$ cat config.mk
export PLATFORM = asap7
export DESIGN_NAME = fc_result_reader_flat
export DESIGN_NICKNAME = d
export VERILOG_FILES = /design/src/rtl/fc_pkg.sv /design/src/rtl/fc_result_reader_if.sv /design/src/rtl/fc_argmax_step.sv /design/src/rtl/fc_result_reader.sv /design/src/flat_wrapper.sv
export SDC_FILE = /design/constraint.sdc
export NUM_CORES = 1
export LEC_CHECK = 0
export ABC_AREA = 1
export BUFFER_PORTS_ARGS = -buffer_cell BUFx4_ASAP7_75t_R
export CAP_MARGIN = 20
export CORE_MARGIN = 2
export CORE_UTILIZATION = 50
export CORNER = TC
export DETAILED_ROUTE_END_ITERATION = 10
export PLACE_DENSITY = 0.75
export RECOVER_POWER = 25
export SETUP_SLACK_MARGIN = 40.0
export SLEW_MARGIN = 10
export SYNTH_ARGS = -nofsm -noshare
export SYNTH_HDL_FRONTEND = slang
export SYNTH_SLANG_ARGS = --single-unit
$ cat constraint.sdc
# times in ps, capacitances in fF
create_clock -name clk_i -period 650 [get_ports clk_i]
set_input_delay 162.5 -clock clk_i [delete_from_list [all_inputs] [get_ports clk_i]]
set_output_delay 162.5 -clock clk_i [all_outputs]
set_load 2 [all_outputs]
$ cat src/rtl/fc_pkg.sv
// Shared FC-layer package: default geometry and the result-reader FSM encoding.
// Also imported by the FC layer modules.
package fc_pkg;

    localparam int FC_NUM_CLASSES = 2;
    localparam int FC_LOGIT_W     = 8;
    localparam int FC_ADDR_W      =
        (FC_NUM_CLASSES > 1) ? $clog2(FC_NUM_CLASSES) : 1;

    typedef enum logic [1:0] {
        FC_IDLE = 2'd0,
        FC_SCAN = 2'd1,
        FC_HOLD = 2'd2
    } fc_state_e;

endpackage

$ cat src/rtl/fc_result_reader_if.sv
// Logit write bus plus result valid/ready handshake of the result reader.
// result_score_o exists only when FC_RESULT_SCORE_EN is defined.
interface fc_result_reader_if
    import fc_pkg::*;
#(
    parameter int ADDR_W  = FC_ADDR_W,
    parameter int LOGIT_W = FC_LOGIT_W
) ();

    logic               fc_output_wren_i;
    logic [ADDR_W-1:0]  fc_output_addr_i;
    logic [LOGIT_W-1:0] fc_output_data_i;
    logic               fc_done_i;
    logic               result_valid_o;
    logic               result_ready_i;
    logic [ADDR_W-1:0]  result_class_o;
`ifdef FC_RESULT_SCORE_EN
    logic [LOGIT_W-1:0] result_score_o;

    modport master (
        output fc_output_wren_i, fc_output_addr_i, fc_output_data_i,
        output fc_done_i, result_ready_i,
        input  result_valid_o, result_class_o, result_score_o
    );

    modport slave (
        input  fc_output_wren_i, fc_output_addr_i, fc_output_data_i,
        input  fc_done_i, result_ready_i,
        output result_valid_o, result_class_o, result_score_o
    );
`else
    modport master (
        output fc_output_wren_i, fc_output_addr_i, fc_output_data_i,
        output fc_done_i, result_ready_i,
        input  result_valid_o, result_class_o
    );

    modport slave (
        input  fc_output_wren_i, fc_output_addr_i, fc_output_data_i,
        input  fc_done_i, result_ready_i,
        output result_valid_o, result_class_o
    );
`endif

endinterface

$ cat src/rtl/fc_argmax_step.sv
// One signed compare-and-select step of the argmax scan.
// The candidate wins only when strictly greater, so ties keep the lower index.
module fc_argmax_step
    import fc_pkg::*;
#(
    parameter int LOGIT_W = FC_LOGIT_W,
    parameter int ADDR_W  = FC_ADDR_W
) (
    input  logic signed [LOGIT_W-1:0] cur_max_i,
    input  logic        [ADDR_W-1:0]  cur_idx_i,
    input  logic signed [LOGIT_W-1:0] cand_i,
    input  logic        [ADDR_W-1:0]  cand_idx_i,
    output logic signed [LOGIT_W-1:0] new_max_o,
    output logic        [ADDR_W-1:0]  new_idx_o
);

    logic take;

    assign take      = cand_i > cur_max_i;
    assign new_max_o = take ? cand_i : cur_max_i;
    assign new_idx_o = take ? cand_idx_i : cur_idx_i;

endmodule

$ cat src/rtl/fc_result_reader.sv
// Buffers final-layer logits and reports their argmax over a valid/ready handshake.
// Define FC_RESULT_SCORE_EN to also output the winning logit.
module fc_result_reader
    import fc_pkg::*;
#(
    parameter int NUM_CLASSES = FC_NUM_CLASSES,
    parameter int LOGIT_W     = FC_LOGIT_W,
    parameter int ADDR_W      = FC_ADDR_W
) (
    input  logic              clk_i,
    input  logic              rst_n_i,
    fc_result_reader_if.slave bus,
    output logic              busy_o,
    output logic              overrun_o
);

    localparam int CNT_W = $clog2(NUM_CLASSES + 2);
    localparam logic [CNT_W-1:0]  CNT_ONE  = CNT_W'(1);
    localparam logic [CNT_W-1:0]  CNT_NC   = CNT_W'(NUM_CLASSES);
    localparam logic [CNT_W-1:0]  CNT_LAST = CNT_W'(NUM_CLASSES + 1);
    localparam logic [ADDR_W:0]   ADDR_LIM = (ADDR_W + 1)'(NUM_CLASSES);

    fc_state_e state_q, state_d;

    logic        [CNT_W-1:0]   cnt_q, cnt_d;
    logic signed [LOGIT_W-1:0] buf_q [NUM_CLASSES];
    logic signed [LOGIT_W-1:0] buf_d [NUM_CLASSES];
    logic signed [LOGIT_W-1:0] rd_data_q, rd_data_d;
    logic signed [LOGIT_W-1:0] max_q, max_d;
    logic        [ADDR_W-1:0]  max_idx_q, max_idx_d;
    logic                      valid_q, valid_d;
    logic        [ADDR_W-1:0]  class_q, class_d;
    logic                      overrun_q, overrun_d;
`ifdef FC_RESULT_SCORE_EN
    logic        [LOGIT_W-1:0] score_q, score_d;
`endif

    logic        [CNT_W-1:0]   cnt_m1;
    logic        [ADDR_W-1:0]  rd_idx;
    logic        [ADDR_W-1:0]  cand_idx;
    logic signed [LOGIT_W-1:0] step_max;
    logic        [ADDR_W-1:0]  step_idx;

    // Index k is read at cnt=k and compared one cycle later at cnt=k+1.
    assign cnt_m1   = cnt_q - 1'b1;
    assign rd_idx   = cnt_q[ADDR_W-1:0];
    assign cand_idx = cnt_m1[ADDR_W-1:0];

    fc_argmax_step #(
        .LOGIT_W (LOGIT_W),
        .ADDR_W  (ADDR_W)
    ) u_step (
        .cur_max_i  (max_q),
        .cur_idx_i  (max_idx_q),
        .cand_i     (rd_data_q),
        .cand_idx_i (cand_idx),
        .new_max_o  (step_max),
        .new_idx_o  (step_idx)
    );

    always_comb begin
        buf_d = buf_q;
        if (bus.fc_output_wren_i &&
            ({1'b0, bus.fc_output_addr_i} < ADDR_LIM)) begin
            buf_d[bus.fc_output_addr_i] = bus.fc_output_data_i;
        end
    end

    always_comb begin
        state_d   = state_q;
        cnt_d     = cnt_q;
        rd_data_d = rd_data_q;
        max_d     = max_q;
        max_idx_d = max_idx_q;
        valid_d   = valid_q;
        class_d   = class_q;
        overrun_d = overrun_q;
`ifdef FC_RESULT_SCORE_EN
        score_d   = score_q;
`endif
        unique case (state_q)
            FC_IDLE: begin
                if (bus.fc_done_i) begin
                    state_d = FC_SCAN;
                    cnt_d   = '0;
                end
            end
            FC_SCAN: begin
                cnt_d = cnt_q + 1'b1;
                if (bus.fc_done_i) overrun_d = 1'b1;
                if (cnt_q < CNT_NC) rd_data_d = buf_q[rd_idx];
                if (cnt_q == CNT_ONE) begin
                    max_d     = rd_data_q;
                    max_idx_d = cand_idx;
                end else if (cnt_q != '0 && cnt_q <= CNT_NC) begin
                    max_d     = step_max;
                    max_idx_d = step_idx;
                end
                if (cnt_q == CNT_LAST) begin
                    state_d = FC_HOLD;
                    cnt_d   = '0;
                    valid_d = 1'b1;
                    class_d = max_idx_q;
`ifdef FC_RESULT_SCORE_EN
                    score_d = max_q;
`endif
                end
            end
            FC_HOLD: begin
                if (bus.fc_done_i) overrun_d = 1'b1;
                if (valid_q && bus.result_ready_i) begin
                    state_d = FC_IDLE;
                    valid_d = 1'b0;
                end
            end
            default: state_d = FC_IDLE;
        endcase
    end

    always_ff @(posedge clk_i or negedge rst_n_i) begin
        if (!rst_n_i) begin
            state_q   <= FC_IDLE;
            cnt_q     <= '0;
            rd_data_q <= '0;
            max_q     <= '0;
            max_idx_q <= '0;
            valid_q   <= 1'b0;
            class_q   <= '0;
            overrun_q <= 1'b0;
            for (int i = 0; i < NUM_CLASSES; i++) buf_q[i] <= '0;
        end else begin
            state_q   <= state_d;
            cnt_q     <= cnt_d;
            rd_data_q <= rd_data_d;
            max_q     <= max_d;
            max_idx_q <= max_idx_d;
            valid_q   <= valid_d;
            class_q   <= class_d;
            overrun_q <= overrun_d;
            buf_q     <= buf_d;
        end
    end

`ifdef FC_RESULT_SCORE_EN
    always_ff @(posedge clk_i or negedge rst_n_i) begin
        if (!rst_n_i) score_q <= '0;
        else          score_q <= score_d;
    end

    assign bus.result_score_o = score_q;
`endif

    assign bus.result_valid_o = valid_q;
    assign bus.result_class_o = class_q;
    assign busy_o             = state_q != FC_IDLE;
    assign overrun_o          = overrun_q;

endmodule

$ cat src/flat_wrapper.sv
// flat-port wrapper written by rule: the top's interface ports become plain ports
module fc_result_reader_flat import fc_pkg::*;
#(
    parameter int NUM_CLASSES = FC_NUM_CLASSES,
    parameter int LOGIT_W     = FC_LOGIT_W,
    parameter int ADDR_W      = FC_ADDR_W
)
  (clk_i, rst_n_i, busy_o, overrun_o, bus_fc_output_wren_i, bus_fc_output_addr_i, bus_fc_output_data_i, bus_fc_done_i, bus_result_ready_i, bus_result_valid_o, bus_result_class_o);
  fc_result_reader_if #(.ADDR_W(ADDR_W), .LOGIT_W(LOGIT_W)) bus_i ();
  input  logic clk_i;
  input  logic rst_n_i;
  output logic busy_o;
  output logic overrun_o;
  input wire logic [$bits(bus_i.fc_output_wren_i)-1:0] bus_fc_output_wren_i;
  input wire logic [$bits(bus_i.fc_output_addr_i)-1:0] bus_fc_output_addr_i;
  input wire logic [$bits(bus_i.fc_output_data_i)-1:0] bus_fc_output_data_i;
  input wire logic [$bits(bus_i.fc_done_i)-1:0] bus_fc_done_i;
  input wire logic [$bits(bus_i.result_ready_i)-1:0] bus_result_ready_i;
  output wire logic [$bits(bus_i.result_valid_o)-1:0] bus_result_valid_o;
  output wire logic [$bits(bus_i.result_class_o)-1:0] bus_result_class_o;
  assign bus_i.fc_output_wren_i = bus_fc_output_wren_i;
  assign bus_i.fc_output_addr_i = bus_fc_output_addr_i;
  assign bus_i.fc_output_data_i = bus_fc_output_data_i;
  assign bus_i.fc_done_i = bus_fc_done_i;
  assign bus_i.result_ready_i = bus_result_ready_i;
  assign bus_result_valid_o = bus_i.result_valid_o;
  assign bus_result_class_o = bus_i.result_class_o;
  fc_result_reader #(.NUM_CLASSES(NUM_CLASSES), .LOGIT_W(LOGIT_W), .ADDR_W(ADDR_W)) u_core (.clk_i(clk_i), .rst_n_i(rst_n_i), .bus(bus_i), .busy_o(busy_o), .overrun_o(overrun_o));
endmodule
$ cat asap7_excerpts/config.mk
# Some lines of asap7/config.mk
# The design's config.mk overrides what is set with ?=.
export DONT_USE_CELLS          = *x1p*_ASAP7* *xp*_ASAP7*
export DONT_USE_CELLS          += SDF* ICG*
export PLACE_DENSITY ?= 0.60
export MIN_ROUTING_LAYER       ?= M2
export MIN_CLK_ROUTING_LAYER   ?= M4
export MAX_ROUTING_LAYER       ?= M7
$ cat asap7_excerpts/tech.lef
# Some lines of asap7/lef/asap7_tech_1x_201209.lef
LAYER M1
  TYPE ROUTING ;
  DIRECTION VERTICAL ;
  PITCH 0.036 ;
  WIDTH 0.018 ;
END M1
LAYER M2
  TYPE ROUTING ;
  DIRECTION HORIZONTAL ;
  WIDTH 0.018 ;
  PITCH 0.045 0.036 ;
END M2
LAYER M3
  TYPE ROUTING ;
  DIRECTION VERTICAL ;
  PITCH 0.036 ;
  WIDTH 0.018 ;
END M3
LAYER M4
  TYPE ROUTING ;
  DIRECTION HORIZONTAL ;
  PITCH 0.048 ;
  WIDTH 0.024 ;
END M4
LAYER M5
  TYPE ROUTING ;
  DIRECTION VERTICAL ;
  PITCH 0.048 ;
  WIDTH 0.024 ;
END M5
LAYER M6
  TYPE ROUTING ;
  DIRECTION HORIZONTAL ;
  PITCH 0.064 ;
  WIDTH 0.032 ;
END M6
LAYER M7
  TYPE ROUTING ;
  DIRECTION VERTICAL ;
  PITCH 0.064 ;
  WIDTH 0.032 ;
  TYPE ROUTING ;
  DIRECTION VERTICAL ;
END M7
# Some lines of asap7/lef/asap7sc7p5t_28_R_1x_220121a.lef
SITE asap7sc7p5t
  CLASS CORE ;
  SIZE 0.054 BY 0.270 ;
END asap7sc7p5t
$ cat asap7_excerpts/setRC.tcl
# Some lines of asap7/setRC.tcl
# kohm/um and fF/um, for estimates until the routed wires are extracted.
set_layer_rc -layer M2 -resistance 4.62311E-02 -capacitance 1.84542E-01
set_layer_rc -layer M3 -resistance 3.63251E-02 -capacitance 1.53955E-01
set_layer_rc -layer M4 -resistance 2.03083E-02 -capacitance 1.89434E-01
set_layer_rc -layer M5 -resistance 1.93005E-02 -capacitance 1.71593E-01
set_layer_rc -layer M6 -resistance 1.18619E-02 -capacitance 1.76146E-01
set_layer_rc -layer M7 -resistance 1.25311E-02 -capacitance 1.47030E-01
set_wire_rc -signal -resistance 3.23151E-02 -capacitance 1.73323E-01
set_wire_rc -clock -resistance 5.13971E-02 -capacitance 1.44549E-01
$ cat asap7_excerpts/cells.lib
/* Excerpt of the cell library that the flow read, with its values unchanged. Cells: for some kinds
   of gate, the type with the most instances after synthesis. It also covers part of the worst setup
   path after layout. Some of that path's arcs have their delay table, with only the index points
   near the path's slews and loads. Further tables are examples, with their first few index points
   only. Units and nominal conditions, the same in each file, are given once. Everything else is
   left out. */
/* asap7/lib/NLDM/asap7sc7p5t_INVBUF_RVT_TT_nldm_220122.lib.gz */
library (asap7sc7p5t_INVBUF_RVT_TT_nldm_211120) {
  delay_model : table_lookup;
  capacitive_load_unit (1,ff);
  leakage_power_unit : "1pW";
  time_unit : "1ps";
  voltage_unit : "1V";
  nom_temperature : 25;
  nom_voltage : 0.7;
  operating_conditions (PVT_0P7V_25C) {
    process : 1;
    temperature : 25;
    voltage : 0.7;
  }
  lu_table_template (delay_template_7x7_x1) {
    variable_1 : input_net_transition;
    variable_2 : total_output_net_capacitance;
  }
  cell (BUFx4_ASAP7_75t_R) {
    area : 0.10206;
    pin (Y) {
      direction : output;
      function : "A";
      max_capacitance : 184.32;
      timing () {
        related_pin : "A";
        timing_sense : positive_unate;
        timing_type : combinational;
        cell_rise (delay_template_7x7_x1) {
          index_1 ("10, 20, 40");
          index_2 ("2.88, 5.76");
          values ( \
            "25.4088, 29.4016", \
            "28.9771, 32.7854", \
            "35.6106, 39.4194" \
          );
        }
      }
    }
    pin (A) {
      direction : input;
      capacitance : 0.538751;
    }
  }
  cell (INVx1_ASAP7_75t_R) {
    area : 0.04374;
    leakage_power () {
      value : 51.1588;
    }
    pin (Y) {
      direction : output;
      function : "!A";
      max_capacitance : 46.08;
      timing () {
        related_pin : "A";
        timing_sense : negative_unate;
        timing_type : combinational;
        cell_rise (delay_template_7x7_x1) {
          index_1 ("5, 10");
          index_2 ("1.44, 2.88");
          values ( \
            "9.84125, 15.5755", \
            "11.6159, 17.3129" \
          );
        }
      }
    }
    pin (A) {
      direction : input;
      capacitance : 0.619928;
    }
  }
}
/* asap7/lib/NLDM/asap7sc7p5t_SEQ_RVT_TT_nldm_220123.lib */
library (asap7sc7p5t_SEQ_RVT_TT_nldm_220123) {
  lu_table_template (delay_template_7x7) {
    variable_1 : input_net_transition;
    variable_2 : total_output_net_capacitance;
  }
  power_lut_template (passive_power_template_7x1) {
    variable_1 : input_transition_time;
  }
  cell (DFFASRHQNx1_ASAP7_75t_R) {
    area : 0.37908;
    leakage_power () {
      value : 288.555;
    }
    pin (QN) {
      direction : output;
      function : "IQN";
      max_capacitance : 46.08;
      timing () {
        related_pin : "CLK";
        timing_sense : non_unate;
        timing_type : rising_edge;
        cell_fall (delay_template_7x7) {
          index_1 ("20, 40");
          index_2 ("2.88, 5.76, 11.52");
          values ( \
            "72.3062, 85.7377, 107.359", \
            "77.9739, 91.4094, 113.046" \
          );
        }
      }
    }
    pin (CLK) {
      direction : input;
      capacitance : 0.462899;
      internal_power () {
        when : "(!D * !RESETN * !SETN * !QN)";
        rise_power (passive_power_template_7x1) {
          index_1 ("5, 10, 20");
          values ( \
            "0.267014, 0.264108, 0.259228" \
          );
        }
      }
    }
    pin (D) {
      direction : input;
      capacitance : 0.561679;
    }
    pin (RESETN) {
      direction : input;
      capacitance : 0.73979;
    }
    pin (SETN) {
      direction : input;
      capacitance : 1.07945;
    }
    ff (IQN,IQNN) {
      clear : "!SETN";
      clocked_on : "CLK";
      next_state : "!D";
      preset : "!RESETN";
    }
  }
}
/* asap7/lib/NLDM/asap7sc7p5t_SIMPLE_RVT_TT_nldm_211120.lib.gz */
library (asap7sc7p5t_SIMPLE_RVT_TT_nldm_211120) {
  lu_table_template (delay_template_7x7_x1) {
    variable_1 : input_net_transition;
    variable_2 : total_output_net_capacitance;
  }
  power_lut_template (power_template_7x7_x1) {
    variable_1 : input_transition_time;
    variable_2 : total_output_net_capacitance;
  }
  cell (AND2x2_ASAP7_75t_R) {
    area : 0.08748;
    pin (Y) {
      direction : output;
      function : "(A * B)";
      max_capacitance : 92.16;
      timing () {
        related_pin : "B";
        timing_sense : positive_unate;
        timing_type : combinational;
        cell_fall (delay_template_7x7_x1) {
          index_1 ("40, 80");
          index_2 ("1.44, 2.88, 5.76");
          values ( \
            "30.8326, 34.0313, 39.3245", \
            "39.9316, 43.3393, 48.9381" \
          );
        }
      }
    }
    pin (A) {
      direction : input;
      capacitance : 0.483326;
    }
    pin (B) {
      direction : input;
      capacitance : 0.526322;
    }
  }
  cell (NAND2x1_ASAP7_75t_R) {
    area : 0.08748;
    leakage_power () {
      value : 91.2355;
    }
    pin (Y) {
      direction : output;
      function : "(!A) + (!B)";
      max_capacitance : 46.08;
      internal_power () {
        related_pin : "B";
        rise_power (power_template_7x7_x1) {
          index_1 ("5, 10");
          index_2 ("0.72, 1.44, 2.88");
          values ( \
            "0.193895, 0.201608, 0.207855", \
            "0.186267, 0.19231, 0.1993" \
          );
        }
      }
    }
    pin (A) {
      direction : input;
      capacitance : 0.990183;
    }
    pin (B) {
      direction : input;
      capacitance : 0.990331;
    }
  }
  cell (NOR2x1_ASAP7_75t_R) {
    area : 0.08748;
    leakage_power () {
      value : 82.0628;
    }
    pin (Y) {
      direction : output;
      function : "(!A * !B)";
      max_capacitance : 46.08;
    }
    pin (A) {
      direction : input;
      capacitance : 1.00136;
    }
    pin (B) {
      direction : input;
      capacitance : 1.01718;
    }
  }
}
## The excerpt's cells in the synthesized netlist

Instances and area:

| cell type | number | area of all instances (um^2) |
|---|---|---|
| DFFASRHQNx1 | 40 | 15.163 |
| INVx1 | 37 | 1.618 |
| NAND2x1 | 36 | 3.149 |
| NOR2x1 | 34 | 2.974 |
| AND2x2 | 2 | 0.175 |
| other types (20) | 90 | 9.987 |
| total | 239 | 33.067 |

## Cell delays on the worst setup path of the routed design

Loads are pin plus wire capacitance. Wire resistance can move a delay away from a plain table lookup.

| launch | value |
|---|---|
| kind | reg2out |
| launch clock arrival | 52.8 ps |

Arcs:

| cell type | pins | edge in and out | input wire delay (ps) | input transition (ps) | fanout | output load (fF) | arc delay (ps) |
|---|---|---|---|---|---|---|---|
| DFFASRHQNx1 | CLK->QN | rise->fall | 0.0 | 35.8 | 4 | 3.48 | 79.5 |
| AND2x2 | B->Y | fall->fall | 0.3 | 43.0 | 1 | 0.64 | 29.7 |
| INVx1 | A->Y | fall->rise | 0.0 | 8.3 | 2 | 1.69 | 12.0 |
| BUFx4 | A->Y | rise->rise | 0.1 | 17.8 | 1 | 2.23 | 27.2 |

| end of the path | value |
|---|---|
| arrival time | 202.0 ps |
| data required time | 487.5 ps |
| path slack | 285.5 ps |

==> flow_metrics.py <==
metrics = {
    "route": {
        "routed_wl_microns": 482,
        "ant_nets": 0,
        "wl_per_cell_microns": 1.350,
        "drtIter0Drc": 68,
        "vias_per_cell": 5.599,
        "via_count": 1999,
        "remaining_drc_errors": 0,
        "firstDrtPassIters": 2,
    },
    "power_and_ir_drop": {
        "p_leak_nw": 24.01,
        "power.total_uw": 375.8,
        "ir_drop_v": 0.001958,
        "power_density_nw_per_um2": 9682,
    },
    "grt": {
        "grt_usage_pct": 4.136,
        "globalRouteOverflowTotal": 0,
        "grt_pass1_vias": 1917,
        "grt_pass1_wl_microns": 826,
        "grt_max_degree": 41,
    },
    "die": {
        "die_y_microns": 12.13,
        "start_util_pct": 52.49,
        "ios": 18,
        "fp.dieW_microns": 12.13,
        "core-area_sq_um": 63.00,
        "num_rows": 29,
        "die-area_sq_um": 147.2,
    },
    "finish": {
        "area_growth_pct": 17.37,
        "utilization_pct": 61.61,
        "nets": 312,
        "antennaDiodeCount": 0,
        "fillCellCount": 331,
        "multiInputGateArea_sq_um": 15.66,
        "drive_gt1_share_pct": 19.73,
        "seq_area_sq_um": 15.16,
    },
    "critical_path": {
        "cp-start-kind": "flip-flop",
        "crit_required_ps": 488,
        "path_max_fanout": 4,
        "worstSetupEndpointType": "output pin",
        "critPathKind": "flip-flop to output pin",
        "cp_data_arrival_time_ps": 202,
    },
    "clock_network": {
        "clk_pin_slew_ps": 36,
        "cts.sinks": 40,
        "cts_hold_buffers": 0,
        "postCtsSetupRepairBufs": 0,
        "clockBufferDepth": 2,
        "clock_latency_ps": 53,
        "cts_max_level": 2,
        "cts-resized-gates": 0,
        "cts_tree": "done",
        "cts-buffers-inserted": 5,
        "cts_root_buf": "BUFx2",
    },
    "synth": {
        "yosysTopAreaCellShare_pct": 45.86,
        "synthFlopType": "DFFASRHQNx1",
        "ys_seq_elements": 40,
        "ys_types": 25,
        "synthCells": 239,
        "synth_warnings": 1,
        "synth_area_leaders": "DFFASRHQNx1 (46%), NAND2x1 (9.5%), NOR2x1 (9.0%)",
        "netlist_area_sq_um": 33.07,
        "yosysSeqAreaShare_pct": 45.86,
        "syn_avg_cell_area_sq_um": 0.1384,
        "synth_common_cells": "DFFASRHQNx1 (40), INVx1 (37), NAND2x1 (36)",
        "yosysMostFrequentCell": "DFFASRHQNx1",
        "yosys.area.top_type": "DFFASRHQNx1",
        "ys_async_sr_fraction_pct": 100.0,
    },
    "timing": {
        "rsz0062_at_grt": "no",
        "clock-skew-final_ps": 4.918,
        "fin_ws_ps": 285.5,
        "report.final.slew_viol_count": 0,
        "setup_viol": 0,
        "whs_ps": 52.75,
        "period_share_pct": 56.07,
        "slew_headroom_pct": 45.51,
        "layout_min_cycle_time_ps": 364.5,
        "fmax_ghz": 2.744,
        "timing.setup.tns_ps": 0,
        "hold_violations": 0,
        "worst_pin_slew_ps": 174.4,
    },
    "job": {
        "drv_cap": 0,
    },
    "status": {
        "outcome": "completed",
    },
    "worst_hold_path": {
        "hp-class": "flip-flop to flip-flop",
    },
    "placed_design": {
        "io_buffers": 17,
        "pre_cts_ws_ps": 333.7,
        "hpwlAfterDp_microns": 374.1,
        "place.gp.congestion": 0.5657,
    },
}
==> through the flow <==
step / cell area, sq um / instances
3_3_place_gp: 37.89 / 349
6_report: 38.81 / 357
4_1_cts: 38.84 / 357
5_1_grt: 38.81 / 357
3_5_place_dp: 37.89 / 349
2_1_floorplan: 34.77 / 278
==> power breakdown <==
part | internal [mW] | leakage (nW) | total [mW] | switching [mW]
Clock | 0.0258 | 1.19 | 0.0484 | 0.0226
Sequential | 0.101 | 7.04 | 0.128 | 0.0272
Combinational | 0.0906 | 15.8 | 0.200 | 0.109
==> per-layer routing <==
layer | up-vias | routed length, microns | track usage (%)
M1 | 818 | - | -
M2 | 1096 | 196 | 8.678
M3 | 67 | 237 | 8.535
M4 | 18 | 25 | 1.228
M5 | 0 | 22 | 1.699
M6 | 0 | 0 | 0
M7 | - | 0 | 0
==> cell families (layout without fill, tap and decap cells) <==
kind of cell,Yosys count,count (layout),share of synthesized area (%)
AO/OA/AOI/OAI,59,59,18.39
flip-flops,40,40,45.86
AND/OR/NAND/NOR,81,81,22.53
XOR/XNOR,13,13,6.437
other,1,40,0.1323
buffers and inverters,45,66,6.658
==> flip-flops by register name, summed over array words and instances (netlist names) <==
| register | flops |
|---|---|
| u_core.overrun_o | 1 |
| u_core.max_q | 8 |
| u_core.buf_q | 16 |
| u_core.rd_data_q | 8 |
| u_core.state_q | 2 |
| u_core.cnt_q | 2 |
| u_core.bus.result_class_o | 1 |
| u_core.max_idx_q | 1 |
| u_core.bus.result_valid_o | 1 |
==> cell usage in the layout (no fill, tap or decap) <==
| master | count |
|---|---|
| XNOR2x2 | 6 |
| DFFASRHQNx1 | 40 |
| AND2x4 | 1 |
| AOI21x1 | 11 |
| XOR2x1 | 1 |
| XNOR2x1 | 2 |
| OAI21x1 | 6 |
| XOR2x2 | 4 |
| AND2x2 | 2 |
| INVx2 | 3 |
| NAND3x1 | 1 |
| NAND2x1 | 36 |
| BUFx8 | 1 |
| BUFx2 | 6 |
| INVx1 | 37 |
| OA21x2 | 5 |
| AOI22x1 | 2 |
| BUFx10 | 2 |
| NAND2x2 | 2 |
| OA211x2 | 8 |
| TIEHIx1 | 40 |
| AND3x1 | 3 |
| BUFx4 | 16 |
| AO21x1 | 27 |
| NOR2x1 | 34 |
| INVx5 | 1 |
| NOR2x2 | 2 |
==> layout make-up <==
type                    instances  share of cell area, %
clock buffers                   8                  2.442
inverters                      41                  4.884
multi-input cells             153                  40.35
flip-flops and latches         40                  39.07
well taps                      58                  4.358
tie cells                      40                  4.508
repair buffers                 17                  4.395
==> path summary, 6_finish.rpt <==
| kind | from | end | slack [ps] | depth (start not counted) |
|---|---|---|---|---|
| max | u_core.state_q[0] | busy_o | 286 | 3 |
| max in group asynchronous | rst_n_i | u_core.buf_q[8] | 477 | 1 |
| min in group asynchronous | rst_n_i | u_core.buf_q[1] | 137 | 1 |
| max reg2reg | u_core.cnt_q[0] | u_core.max_q[7] | 335 | 8 |
| min | u_core.overrun_o | u_core.overrun_o | 53 | 1 |
| min reg2reg | u_core.overrun_o | u_core.overrun_o | 53 | 1 |
==> worst max-delay path: stages (launching register included) <==
cell	delay, ps
DFFASRHQNx1	79
AND2x2	30
INVx1	12
BUFx4	27
Note: power is estimated with default switching activity, not from simulation.
